## src/rtl/spi_pix_pkg.sv

```systemverilog
// Shared definitions for the SPI pixel frame receiver.
//   state_t           frame FSM encoding
//   SYNC0/1_DEF       default start sequence bytes
//   STOP_BYTE_DEF     default stop byte (sent twice)
//   SCLK_MIN_HALF_NS  shortest legal SCLK high or low time; below this the
//                     2-FF synchroniser on clk_sys can miss an edge
package spi_pix_pkg;

   typedef enum logic [2:0] {
      ST_IDLE   = 3'd0,
      ST_SYNC_A = 3'd1,
      ST_SYNC_B = 3'd2,
      ST_PIXEL  = 3'd3,
      ST_HUNT   = 3'd4
   } state_t;

   localparam logic [7:0] SYNC0_DEF     = 8'h55;
   localparam logic [7:0] SYNC1_DEF     = 8'h5B;
   localparam logic [7:0] STOP_BYTE_DEF = 8'hAA;

   localparam int SCLK_MIN_HALF_NS = 40;

endpackage

```

## src/rtl/spi_byte_deser.sv

```systemverilog
// SPI slave byte deserialiser (mode 3: SCLK idles high, sample on rise, MSB first).
// Ports:
//   i_clk, i_rst      system clock, synchronous active-high reset
//   i_sclk/i_cs/i_mosi asynchronous SPI pins
//   o_byte_vld        one-cycle strobe, o_byte holds the completed byte
//   o_cs_fall         one-cycle pulse on synchronised CS falling edge
//   o_cs_rise         one-cycle pulse on synchronised CS rising edge
//   o_partial         bit counter is non-zero (byte in progress)
module spi_byte_deser
   import spi_pix_pkg::*;
(
   input  logic       i_clk,
   input  logic       i_rst,
   input  logic       i_sclk,
   input  logic       i_cs,
   input  logic       i_mosi,
   output logic       o_byte_vld,
   output logic [7:0] o_byte,
   output logic       o_cs_fall,
   output logic       o_cs_rise,
   output logic       o_partial
);

   // [0],[1] synchroniser stages, [2] previous value for edge detection
   logic [2:0] r_sclk_sync;
   logic [2:0] r_cs_sync;
   logic [1:0] r_mosi_sync;
   logic [2:0] r_bit_cnt;
   logic [6:0] r_shift;
   logic       w_sclk_rise;

   assign w_sclk_rise = r_sclk_sync[1] & ~r_sclk_sync[2];
   assign o_cs_fall   = r_cs_sync[2] & ~r_cs_sync[1];
   assign o_cs_rise   = ~r_cs_sync[2] & r_cs_sync[1];
   assign o_partial   = (r_bit_cnt != 3'd0);

   always_ff @(posedge i_clk) begin
      if (i_rst) begin
         // SCLK resets to its idle level so no false rise appears.
         // CS resets low: if reset hits mid-frame with CS still asserted,
         // no CS fall is seen afterwards and the rest of that frame is ignored.
         r_sclk_sync <= 3'b111;
         r_cs_sync   <= 3'b000;
         r_mosi_sync <= 2'b00;
         r_bit_cnt   <= 3'd0;
         r_shift     <= 7'd0;
         o_byte_vld  <= 1'b0;
         o_byte      <= 8'd0;
      end else begin
         r_sclk_sync <= {r_sclk_sync[1:0], i_sclk};
         r_cs_sync   <= {r_cs_sync[1:0], i_cs};
         r_mosi_sync <= {r_mosi_sync[0], i_mosi};
         o_byte_vld  <= 1'b0;
         if (r_cs_sync[1]) begin
            r_bit_cnt <= 3'd0;
         end else if (w_sclk_rise) begin
            r_shift   <= {r_shift[5:0], r_mosi_sync[1]};
            r_bit_cnt <= r_bit_cnt + 3'd1;
            if (r_bit_cnt == 3'd7) begin
               o_byte_vld <= 1'b1;
               o_byte     <= {r_shift, r_mosi_sync[1]};
            end
         end
      end
   end

endmodule

```

## src/rtl/spi_pixel_frame_rx.sv

```systemverilog
// SPI pixel frame receiver: checks start bytes, assembles pixels, writes them
// to pixel RAM by index and validates the stop sequence at CS release.
// Ports:
//   i_clk50m, i_rst          system clock, synchronous active-high reset
//   i_sclk, i_cs, i_mosi     asynchronous SPI slave pins
//   o_wr_en/addr/data        one-cycle pixel RAM write, first byte in MSBs
//   o_busy                   frame in progress (CS low)
//   o_frame_done/o_frame_err one-cycle accept/reject pulses
//   o_pixel_count            pixel count of last accepted frame
// Optional: define SPI_PIX_CHECKSUM_EN to expect an XOR checksum byte of all
// pixel bytes just before the stop sequence.
//
// state     | meaning
// ----------+-----------------------------------------------
// ST_IDLE   | CS high, waiting for CS fall
// ST_SYNC_A | expecting first start byte
// ST_SYNC_B | expecting second start byte
// ST_PIXEL  | receiving pixel data through the delay line
// ST_HUNT   | bad start, ignore bytes until CS rises
module spi_pixel_frame_rx
   import spi_pix_pkg::*;
#(
   parameter int         BYTES_PER_PIXEL = 3,
   parameter int         MAX_PIXELS      = 1200,
   parameter int         ADDR_W          = 11,
   parameter logic [7:0] SYNC0           = SYNC0_DEF,
   parameter logic [7:0] SYNC1           = SYNC1_DEF,
   parameter logic [7:0] STOP_BYTE       = STOP_BYTE_DEF
)
(
   input  logic                         i_clk50m,
   input  logic                         i_rst,
   input  logic                         i_sclk,
   input  logic                         i_cs,
   input  logic                         i_mosi,
   output logic                         o_wr_en,
   output logic [ADDR_W-1:0]            o_wr_addr,
   output logic [8*BYTES_PER_PIXEL-1:0] o_wr_data,
   output logic                         o_busy,
   output logic                         o_frame_done,
   output logic                         o_frame_err,
   output logic [ADDR_W:0]              o_pixel_count
);

   localparam int PIX_W = 8 * BYTES_PER_PIXEL;
`ifdef SPI_PIX_CHECKSUM_EN
   localparam int DL_DEPTH = 3;
`else
   localparam int DL_DEPTH = 2;
`endif
   localparam logic [1:0]      DL_FULL  = 2'(DL_DEPTH);
   localparam logic [2:0]      ASM_LAST = 3'(BYTES_PER_PIXEL - 1);
   localparam logic [ADDR_W:0] MAX_IDX  = (ADDR_W + 1)'(MAX_PIXELS);

   logic       w_byte_vld;
   logic [7:0] w_byte;
   logic       w_cs_fall;
   logic       w_cs_rise;
   logic       w_partial;

   spi_byte_deser u_deser (
      .i_clk      (i_clk50m),
      .i_rst      (i_rst),
      .i_sclk     (i_sclk),
      .i_cs       (i_cs),
      .i_mosi     (i_mosi),
      .o_byte_vld (w_byte_vld),
      .o_byte     (w_byte),
      .o_cs_fall  (w_cs_fall),
      .o_cs_rise  (w_cs_rise),
      .o_partial  (w_partial)
   );

   state_t                      r_state, w_next;
   logic [DL_DEPTH-1:0][7:0]    r_dl;       // [0] newest byte
   logic [1:0]                  r_dl_cnt;
   logic [2:0]                  r_asm_cnt;
   logic [PIX_W-1:0]            r_asm_data;
   logic [ADDR_W:0]             r_idx;
   logic                        r_ovf;
   logic                        r_any_byte;
   logic                        w_done, w_err, w_accept, w_csum_ok;
   logic [7:0]                  w_pix_byte;
   logic [PIX_W-1:0]            w_pix;

   // The assembler register doubles as the write data: the next pixel byte
   // arrives many clocks after the write strobe, so it is stable when used.
   assign o_wr_data  = r_asm_data;
   assign w_pix_byte = r_dl[DL_DEPTH-1];

   if (PIX_W > 8) begin : g_asm_wide
      assign w_pix = {r_asm_data[PIX_W-9:0], w_pix_byte};
   end else begin : g_asm_narrow
      assign w_pix = w_pix_byte;
   end

`ifdef SPI_PIX_CHECKSUM_EN
   logic [7:0] r_csum;
   assign w_csum_ok = (r_dl[2] == r_csum);
`else
   assign w_csum_ok = 1'b1;
`endif

   assign w_accept = !w_partial && (r_dl_cnt == DL_FULL) &&
                     (r_dl[1] == STOP_BYTE) && (r_dl[0] == STOP_BYTE) &&
                     (r_asm_cnt == 3'd0) && !r_ovf && w_csum_ok;

   assign o_busy = (r_state != ST_IDLE) && !w_cs_rise;

   always_comb begin
      w_next = r_state;
      w_done = 1'b0;
      w_err  = 1'b0;
      if (w_cs_rise) begin
         w_next = ST_IDLE;
         case (r_state)
            ST_PIXEL: begin
               w_done = w_accept;
               w_err  = !w_accept;
            end
            ST_SYNC_A, ST_SYNC_B, ST_HUNT: w_err = r_any_byte;
            default: ;
         endcase
      end else begin
         case (r_state)
            ST_IDLE:   if (w_cs_fall)  w_next = ST_SYNC_A;
            ST_SYNC_A: if (w_byte_vld) w_next = (w_byte == SYNC0) ? ST_SYNC_B : ST_HUNT;
            ST_SYNC_B: if (w_byte_vld) w_next = (w_byte == SYNC1) ? ST_PIXEL : ST_HUNT;
            default: ;
         endcase
      end
   end

   always_ff @(posedge i_clk50m) begin
      if (i_rst) begin
         r_state       <= ST_IDLE;
         r_dl          <= '0;
         r_dl_cnt      <= 2'd0;
         r_asm_cnt     <= 3'd0;
         r_asm_data    <= '0;
         r_idx         <= '0;
         r_ovf         <= 1'b0;
         r_any_byte    <= 1'b0;
         o_wr_en       <= 1'b0;
         o_wr_addr     <= '0;
         o_frame_done  <= 1'b0;
         o_frame_err   <= 1'b0;
         o_pixel_count <= '0;
`ifdef SPI_PIX_CHECKSUM_EN
         r_csum        <= 8'd0;
`endif
      end else begin
         r_state      <= w_next;
         o_frame_done <= w_done;
         o_frame_err  <= w_err;
         o_wr_en      <= 1'b0;
         if (w_done) o_pixel_count <= r_idx;
         if (w_cs_fall) begin
            r_dl_cnt   <= 2'd0;
            r_asm_cnt  <= 3'd0;
            r_idx      <= '0;
            r_ovf      <= 1'b0;
            r_any_byte <= 1'b0;
`ifdef SPI_PIX_CHECKSUM_EN
            r_csum     <= 8'd0;
`endif
         end else if (w_byte_vld && (r_state != ST_IDLE)) begin
            r_any_byte <= 1'b1;
            if (r_state == ST_PIXEL) begin
               r_dl <= {r_dl[DL_DEPTH-2:0], w_byte};
               if (r_dl_cnt != DL_FULL) begin
                  r_dl_cnt <= r_dl_cnt + 2'd1;
               end else begin
                  // oldest delayed byte is confirmed pixel data
                  r_asm_data <= w_pix;
`ifdef SPI_PIX_CHECKSUM_EN
                  r_csum     <= r_csum ^ w_pix_byte;
`endif
                  if (r_asm_cnt == ASM_LAST) begin
                     r_asm_cnt <= 3'd0;
                     if (r_idx < MAX_IDX) begin
                        o_wr_en   <= 1'b1;
                        o_wr_addr <= r_idx[ADDR_W-1:0];
                        r_idx     <= r_idx + 1'b1;
                     end else begin
                        r_ovf <= 1'b1;
                     end
                  end else begin
                     r_asm_cnt <= r_asm_cnt + 3'd1;
                  end
               end
            end
         end
      end
   end

endmodule

```

## config.mk

```make
export PLATFORM = asap7
export DESIGN_NAME = spi_pixel_frame_rx
export DESIGN_NICKNAME = d
export VERILOG_FILES = /design/src/rtl/spi_pix_pkg.sv /design/src/rtl/spi_byte_deser.sv /design/src/rtl/spi_pixel_frame_rx.sv
export SDC_FILE = /design/constraint.sdc
export NUM_CORES = 1
export LEC_CHECK = 0
export BUFFER_PORTS_ARGS = -buffer_cell BUFx2_ASAP7_75t_R
export CAP_MARGIN = 20
export CORE_AREA = 1.5 1.5 14.8 15
export CORNER = TC
export DETAILED_ROUTE_END_ITERATION = 6
export DIE_AREA = 0 0 16.3 16.5
export PLACE_DENSITY = 0.63
export SYNTH_ARGS = -nofsm -noshare
export SYNTH_HDL_FRONTEND = slang
export SYNTH_HIERARCHICAL = 1
export SYNTH_MINIMUM_KEEP_SIZE = 0
export SYNTH_SLANG_ARGS = --single-unit
```

## constraint.sdc

```tcl
# times in ps, capacitances in fF
create_clock -name i_clk50m -period 950 [get_ports i_clk50m]
set_input_delay 47.5 -clock i_clk50m [delete_from_list [all_inputs] [get_ports i_clk50m]]
set_output_delay 47.5 -clock i_clk50m [all_outputs]
set_load 5 [all_outputs]
```

# [Yosys cells after proc, flatten, opt, wreduce, memory -nomap -nowiden]
# Index checks and enable logic that the tools add are counted.
# W data, S select, Z words.
[totals] register_bits=115 input_bits=5 output_inout_bits=51 elab_cells=100
[classes] n_addsub=4 order_cmp=1 eq_ne=15 mux=12 n_bitwise=14 reduce_logical=33
[ops] operator="$mux W3" n=6
[ops] operator="$eq A8 B7 Y1 const B" n=2
[ops] operator="$eq A8 B8 Y1 const B" n=2
[ops] operator="$add A12 B1 Y12 const B" n=1
[ops] operator="$lt A12 B11 Y1 const B" n=1
[ops] operator="$reduce_and A3 Y1" n=4
[ops] operator="$not A1 Y1" n=11
[ops] operator="$reduce_and A5 Y1" n=2
[ops] operator="$eq A3 B2 Y1 const B" n=3
[ops] operator="$pmux W3 S3" n=1
[ops] operator="$reduce_bool A3 Y1" n=3
[ops] operator="$reduce_and A4 Y1" n=2
[ops] operator="$reduce_or A2 Y1" n=4
[ops] operator="$logic_and A1 B1 Y1" n=7
[ops] operator="$add A3 B1 Y3 const B" n=2
[ops] operator="$eq A3 B3 Y1 const B" n=2
[ops] operator="$logic_not A3 Y1" n=2
[ops] operator="$ne A2 B1 Y1 const B" n=3
[ops] operator="$reduce_and A6 Y1" n=1
[ops] operator="$reduce_or A3 Y1" n=2
[ops] operator="$reduce_or A6 Y1" n=1
[ops] operator="$logic_not A1 Y1" n=4
[ops] operator="$mux W1" n=4
[ops] operator="$and A1 B1 Y1" n=3
[ops] operator="other kinds (6)" n=6

# [Longest topological paths before layout]
[depth] word_depth=9 depth_mapped=11 ltp_nobuf=8

# [Cells and area by module]
# The synthesis kept the hierarchy.
[modules_own_cells] mod="spi_pixel_frame_rx" n_inst=1 cells_per_inst=441 area_each_um2=55.885 seq_area_each_um2=25.661
[modules_own_cells] mod="spi_byte_deser" n_inst=1 cells_per_inst=110 area_each_um2=16.519 seq_area_each_um2=7.873

# [Worst setup path before layout]
# No wires, ideal clock.
[synth_timing] path_type="register to register" startpoint="register u_deser.r_cs_sync[1]" endpoint="register o_wr_addr[4]" setup_time_ps=20.1 arrival_time_ps=322.4 required_ps=929.9 path_slack_ps=607.4 path_stages_with_launch=12 n_path_buf=4 period_less_slack_ps=342.6 path_cell_list="DFFHQNx1 -> BUFx4f -> INVx3 -> NOR2x1 -> OR3x1 -> BUFx3 -> OR3x1 -> BUFx6f -> OR3x2 -> BUFx6f -> NAND2x1 -> OA211x2"
[synth_between] elab_chain_cells=4
[synth_lines] item="from (decl)" line_no="spi_byte_deser.sv:26" rtl="logic [2:0] r_cs_sync;"
[synth_lines] item="from (signal assigned)" line_no="spi_byte_deser.sv:51" rtl="r_cs_sync <= {r_cs_sync[1:0], i_cs};"
[synth_lines] item="$not A1 Y1 (no source line)"
[synth_lines] item="$and A1 B1 Y1" line_no="spi_byte_deser.sv:33" rtl="assign o_cs_fall = r_cs_sync[2] & ~r_cs_sync[1];"
[synth_lines] item="net w_cs_fall" line_no="spi_pixel_frame_rx.sv:57" rtl="logic w_cs_fall;"
[synth_lines] item="$not A1 Y1 (no source line)"
[synth_lines] item="$reduce_and A6 Y1 (no source line)"
[synth_lines] item="to (signal assigned)" line_no="spi_pixel_frame_rx.sv:183" rtl="o_wr_addr <= r_idx[ADDR_W-1:0];"
[synth_lines] item="to (decl)" line_no="spi_pixel_frame_rx.sv:37" rtl="output logic [ADDR_W-1:0] o_wr_addr,"
# The timed path passes the listed nets, and every way through them passes these cells.
# A chain may end at the register's enable or synchronous reset.

# [Worst setup path in the final report]
[layout_timing] startpoint="register u_deser.r_cs_sync[1]" endpoint="register o_wr_addr[6]"
# Same word-level chain as after synthesis.

==> impl_results.md <==
- CTS tree: built
- Drt pass-1 iters: 4
- Period utilization: 55.45%
- Clock latency on the worst-skew pair: 82 ps
- Ys Warns: 33
- Total inserted antenna cells: 0
- Slew @ Worst Pin: 216.6 ps
- Startpoint Class: flop
- Fill count: 841
- VDD IR-drop max: 1328 uV
- Die Span X: 16.30 um
- Wire per inst: 1.699 um
- Largest net degree at the start of global routing: 46
- CP endpoint kind: flop
- Skew final: 4.667 ps
- R2r setup slk: 423 ps
- Syn_nets: 556
- Post-cts resize count: 0
- Final setup fails: 0
- First-pass GRT wire length: 1951 um
- Clock transition at path regs: 14 ps
- Worst Setup Slack, final: 423.2 ps
- Most common cell in the netlist: DFFHQNx1
- Top cell type's share of synthesized area: 46.31%
- Clk sinks: 115
- FF+latch count, synth: 115
- Synth cell types: 34
- Root buffer cell: BUFx4
- Post-DP HPWL: 855.4 um
- Max clock buf depth: 2
- Die Area: 269.0 um^2
- Synth Area per Inst: 0.1314 um^2
- I/O Pins: 56
- Worst endpoint required time: 1018 ps
- Vias in the first global route: 4259
- R2R depth: 8
- Number of DRC markers in iteration 0: 216
- Kind of critical path: reg -> reg
- Pre-CTS setup slack: 422.7 ps
- Drc violations: 0
- Worst min-delay path class: in -> reg
- Layout cell share with drive strength beyond 1: 32.84%
- Post-synth top cells: 115 x DFFHQNx1, 108 x INVx1, 72 x NAND2x1
- CTS Buf Count: 17
- GP Congestion: 0.5212
- RSZ-0062 raised after global routing: no
- Leak pwr: 80.37 nW
- Routed WL: 1201 um
- TNS Setup: 0 ps
- Via-to-Cell Ratio: 6.474
- Post-CTS Setup Repair Bufs: 0
- Core area: 175.7 um^2
- Die height: 16.50 um
- Status: complete, no violations
- Seq/Total Area, Yosys: 46.31%
- Post-layout minimum cycle time: 526.8 ps
- FFs w/ async S/R, synth: 0%
- Syn Inst Count: 551
- NumNets Final: 603
- Cell area after synthesis: 72.40 um^2
- Post-synth top area cell: DFFHQNx1
- Htree depth: 4
- Reg-to-Reg Start: u_deser/r_cs_sync[1]$_SDFF_PP0_
- Via count: 4577
- Final hold violation count: 0
- PortBufs: 55
- Worst r2r dst: o_wr_addr[6]$_SDFFE_PP0P_
- Slew margin rel.: 32.33%
- Initial core utilization: 41.20%
- Rows: 49
- CP startpoint: u_deser/r_cs_sync[1]$_SDFF_PP0_
- Synth area leaders: DFFHQNx1 46%, OA211x2 11%, NAND2x1 8.7%
- Top FF cell, synth: DFFHQNx1
- Post-DRT Antenna Nets: 0
- GR Overflow Total: 0
- Max Slew Vio Count: 0
- Highest clock rate: 1898 MHz
- Critical Path Fanout Max: 45
- Arrival time worst endpoint: 595 ps
- Area growth syn-to-layout: 13.43%
- Crit path to: o_wr_addr[6]$_SDFFE_PP0P_
- Total Routing Usage GR: 5.593%
- Max Cap Viol: 0
- Pwr/cell area: 3867 nW/um^2
==> sequential cells by signal (all words and copies together), names as in the netlist, 7 cells and up <==
register / cells
o_wr_addr: 11
u_deser/r_shift: 7
r_dl: 8
w_pix_byte: 8
o_pixel_count: 12
o_wr_data: 24
u_deser/o_byte: 8
r_idx: 12
==> routing by layer <==
layer  GRT usage, %  wire length, um
M7                0                0
M5            1.606               23
M3            10.06              543
M2            13.37              534
M4            2.393              100
M6                0                0
==> area by class of cell <==
| class | count | area [um^2] | share of cell area, % |
|---|---|---|---|
| clock buffers | 29 | 5.176 | 6.302 |
| clock inverters | 1 | 0.07290 | 0.08876 |
| inverters | 109 | 4.797 | 5.841 |
| multi-input cells | 293 | 31.14 | 37.92 |
| flip-flops and latches | 115 | 33.53 | 40.83 |
| well taps | 98 | 2.858 | 3.479 |
| repair buffers | 62 | 4.549 | 5.539 |
==> critical path: stages (launching register included) <==
cell and delay, ps:
DFFHQNx1 99, INVx3 25, NOR2x1 26, OR3x1 101, OR3x1 48, BUFx3 53, OR3x2 89, NAND2x1 25
OA211x2 30
==> metrics by stage <==
step           hold WS [ps]  cell area, um^2  utilization, %  total power (W)  instances
2_1_floorplan         44.91            72.40               -        0.0001552        551
3_3_place_gp          46.82            76.52           43.54        0.0001556        672
3_5_place_dp          46.96            76.52           43.54        0.0001556        672
4_1_cts               3.469            82.13           46.73        0.0003193        707
5_1_grt               2.047            82.13           46.73        0.0003241        707
6_report              5.879            82.13           46.73        0.0003176        707
==> logic make-up after synthesis <==
family / after synthesis / synth area share, %
and+or+nand+nor: 174 / 21.79
buffers and inverters: 143 / 10.67
xor gates and xnor gates: 8 / 1.792
DFF: 115 / 46.31
AOI/OAI and AO/OA: 111 / 19.43
==> placed cells by master, fill, tap and decap left out, types with 3 or more instances in the layout <==
cell type / Yosys / routed
DFFHQNx1: 115 / 115
BUFx10: 0 / 20
NOR2x1: 14 / 14
OAI21x1: 5 / 5
BUFx2: 25 / 66
AOI211x1: 7 / 7
OR5x1: 3 / 3
XNOR2x2: 6 / 6
AND3x1: 20 / 20
NAND2x1: 72 / 72
AOI221x1: 9 / 9
OA21x2: 7 / 7
OA211x2: 67 / 67
AND2x2: 17 / 17
AND4x1: 19 / 19
OR3x1: 12 / 12
OR2x2: 6 / 6
OR4x1: 8 / 8
AO21x1: 9 / 9
INVx1: 108 / 108
==> power breakdown <==
group          internal (W)  switching, W   total [W]  leakage (nW)
combinational    0.00000182    0.00000373  0.00000559          47.6
sequential         0.000145    0.00000100    0.000146          25.2
clock              0.000110     0.0000560    0.000166          7.60
total              0.000257     0.0000608    0.000318          80.4
==> worst min-delay path by stage <==
stage	end	cells past startpoint	slack, ps	from
CTS	u_deser/r_sclk_sync[0]$_SDFF_PP1_	3	3	i_sclk
global placement	u_deser/r_sclk_sync[1]$_SDFF_PP1_	1	47	u_deser/r_sclk_sync[0]$_SDFF_PP1_
finish	u_deser/r_sclk_sync[0]$_SDFF_PP1_	3	6	i_sclk
global route	u_deser/r_sclk_sync[0]$_SDFF_PP1_	3	2	i_sclk
detailed placement	u_deser/r_sclk_sync[1]$_SDFF_PP1_	1	47	u_deser/r_sclk_sync[0]$_SDFF_PP1_
floorplan	o_frame_done$_SDFF_PP0_	1	45	i_rst
==> timing repair <==
| action | 4_1_cts | 5_1_grt |
|---|---|---|
| endpoints found under the setup margin | 0 | 0 |
| hold buffers | 5 | 0 |
| endpoints found under the hold margin | 3 | 0 |
(Power assumes the default switching activity.)
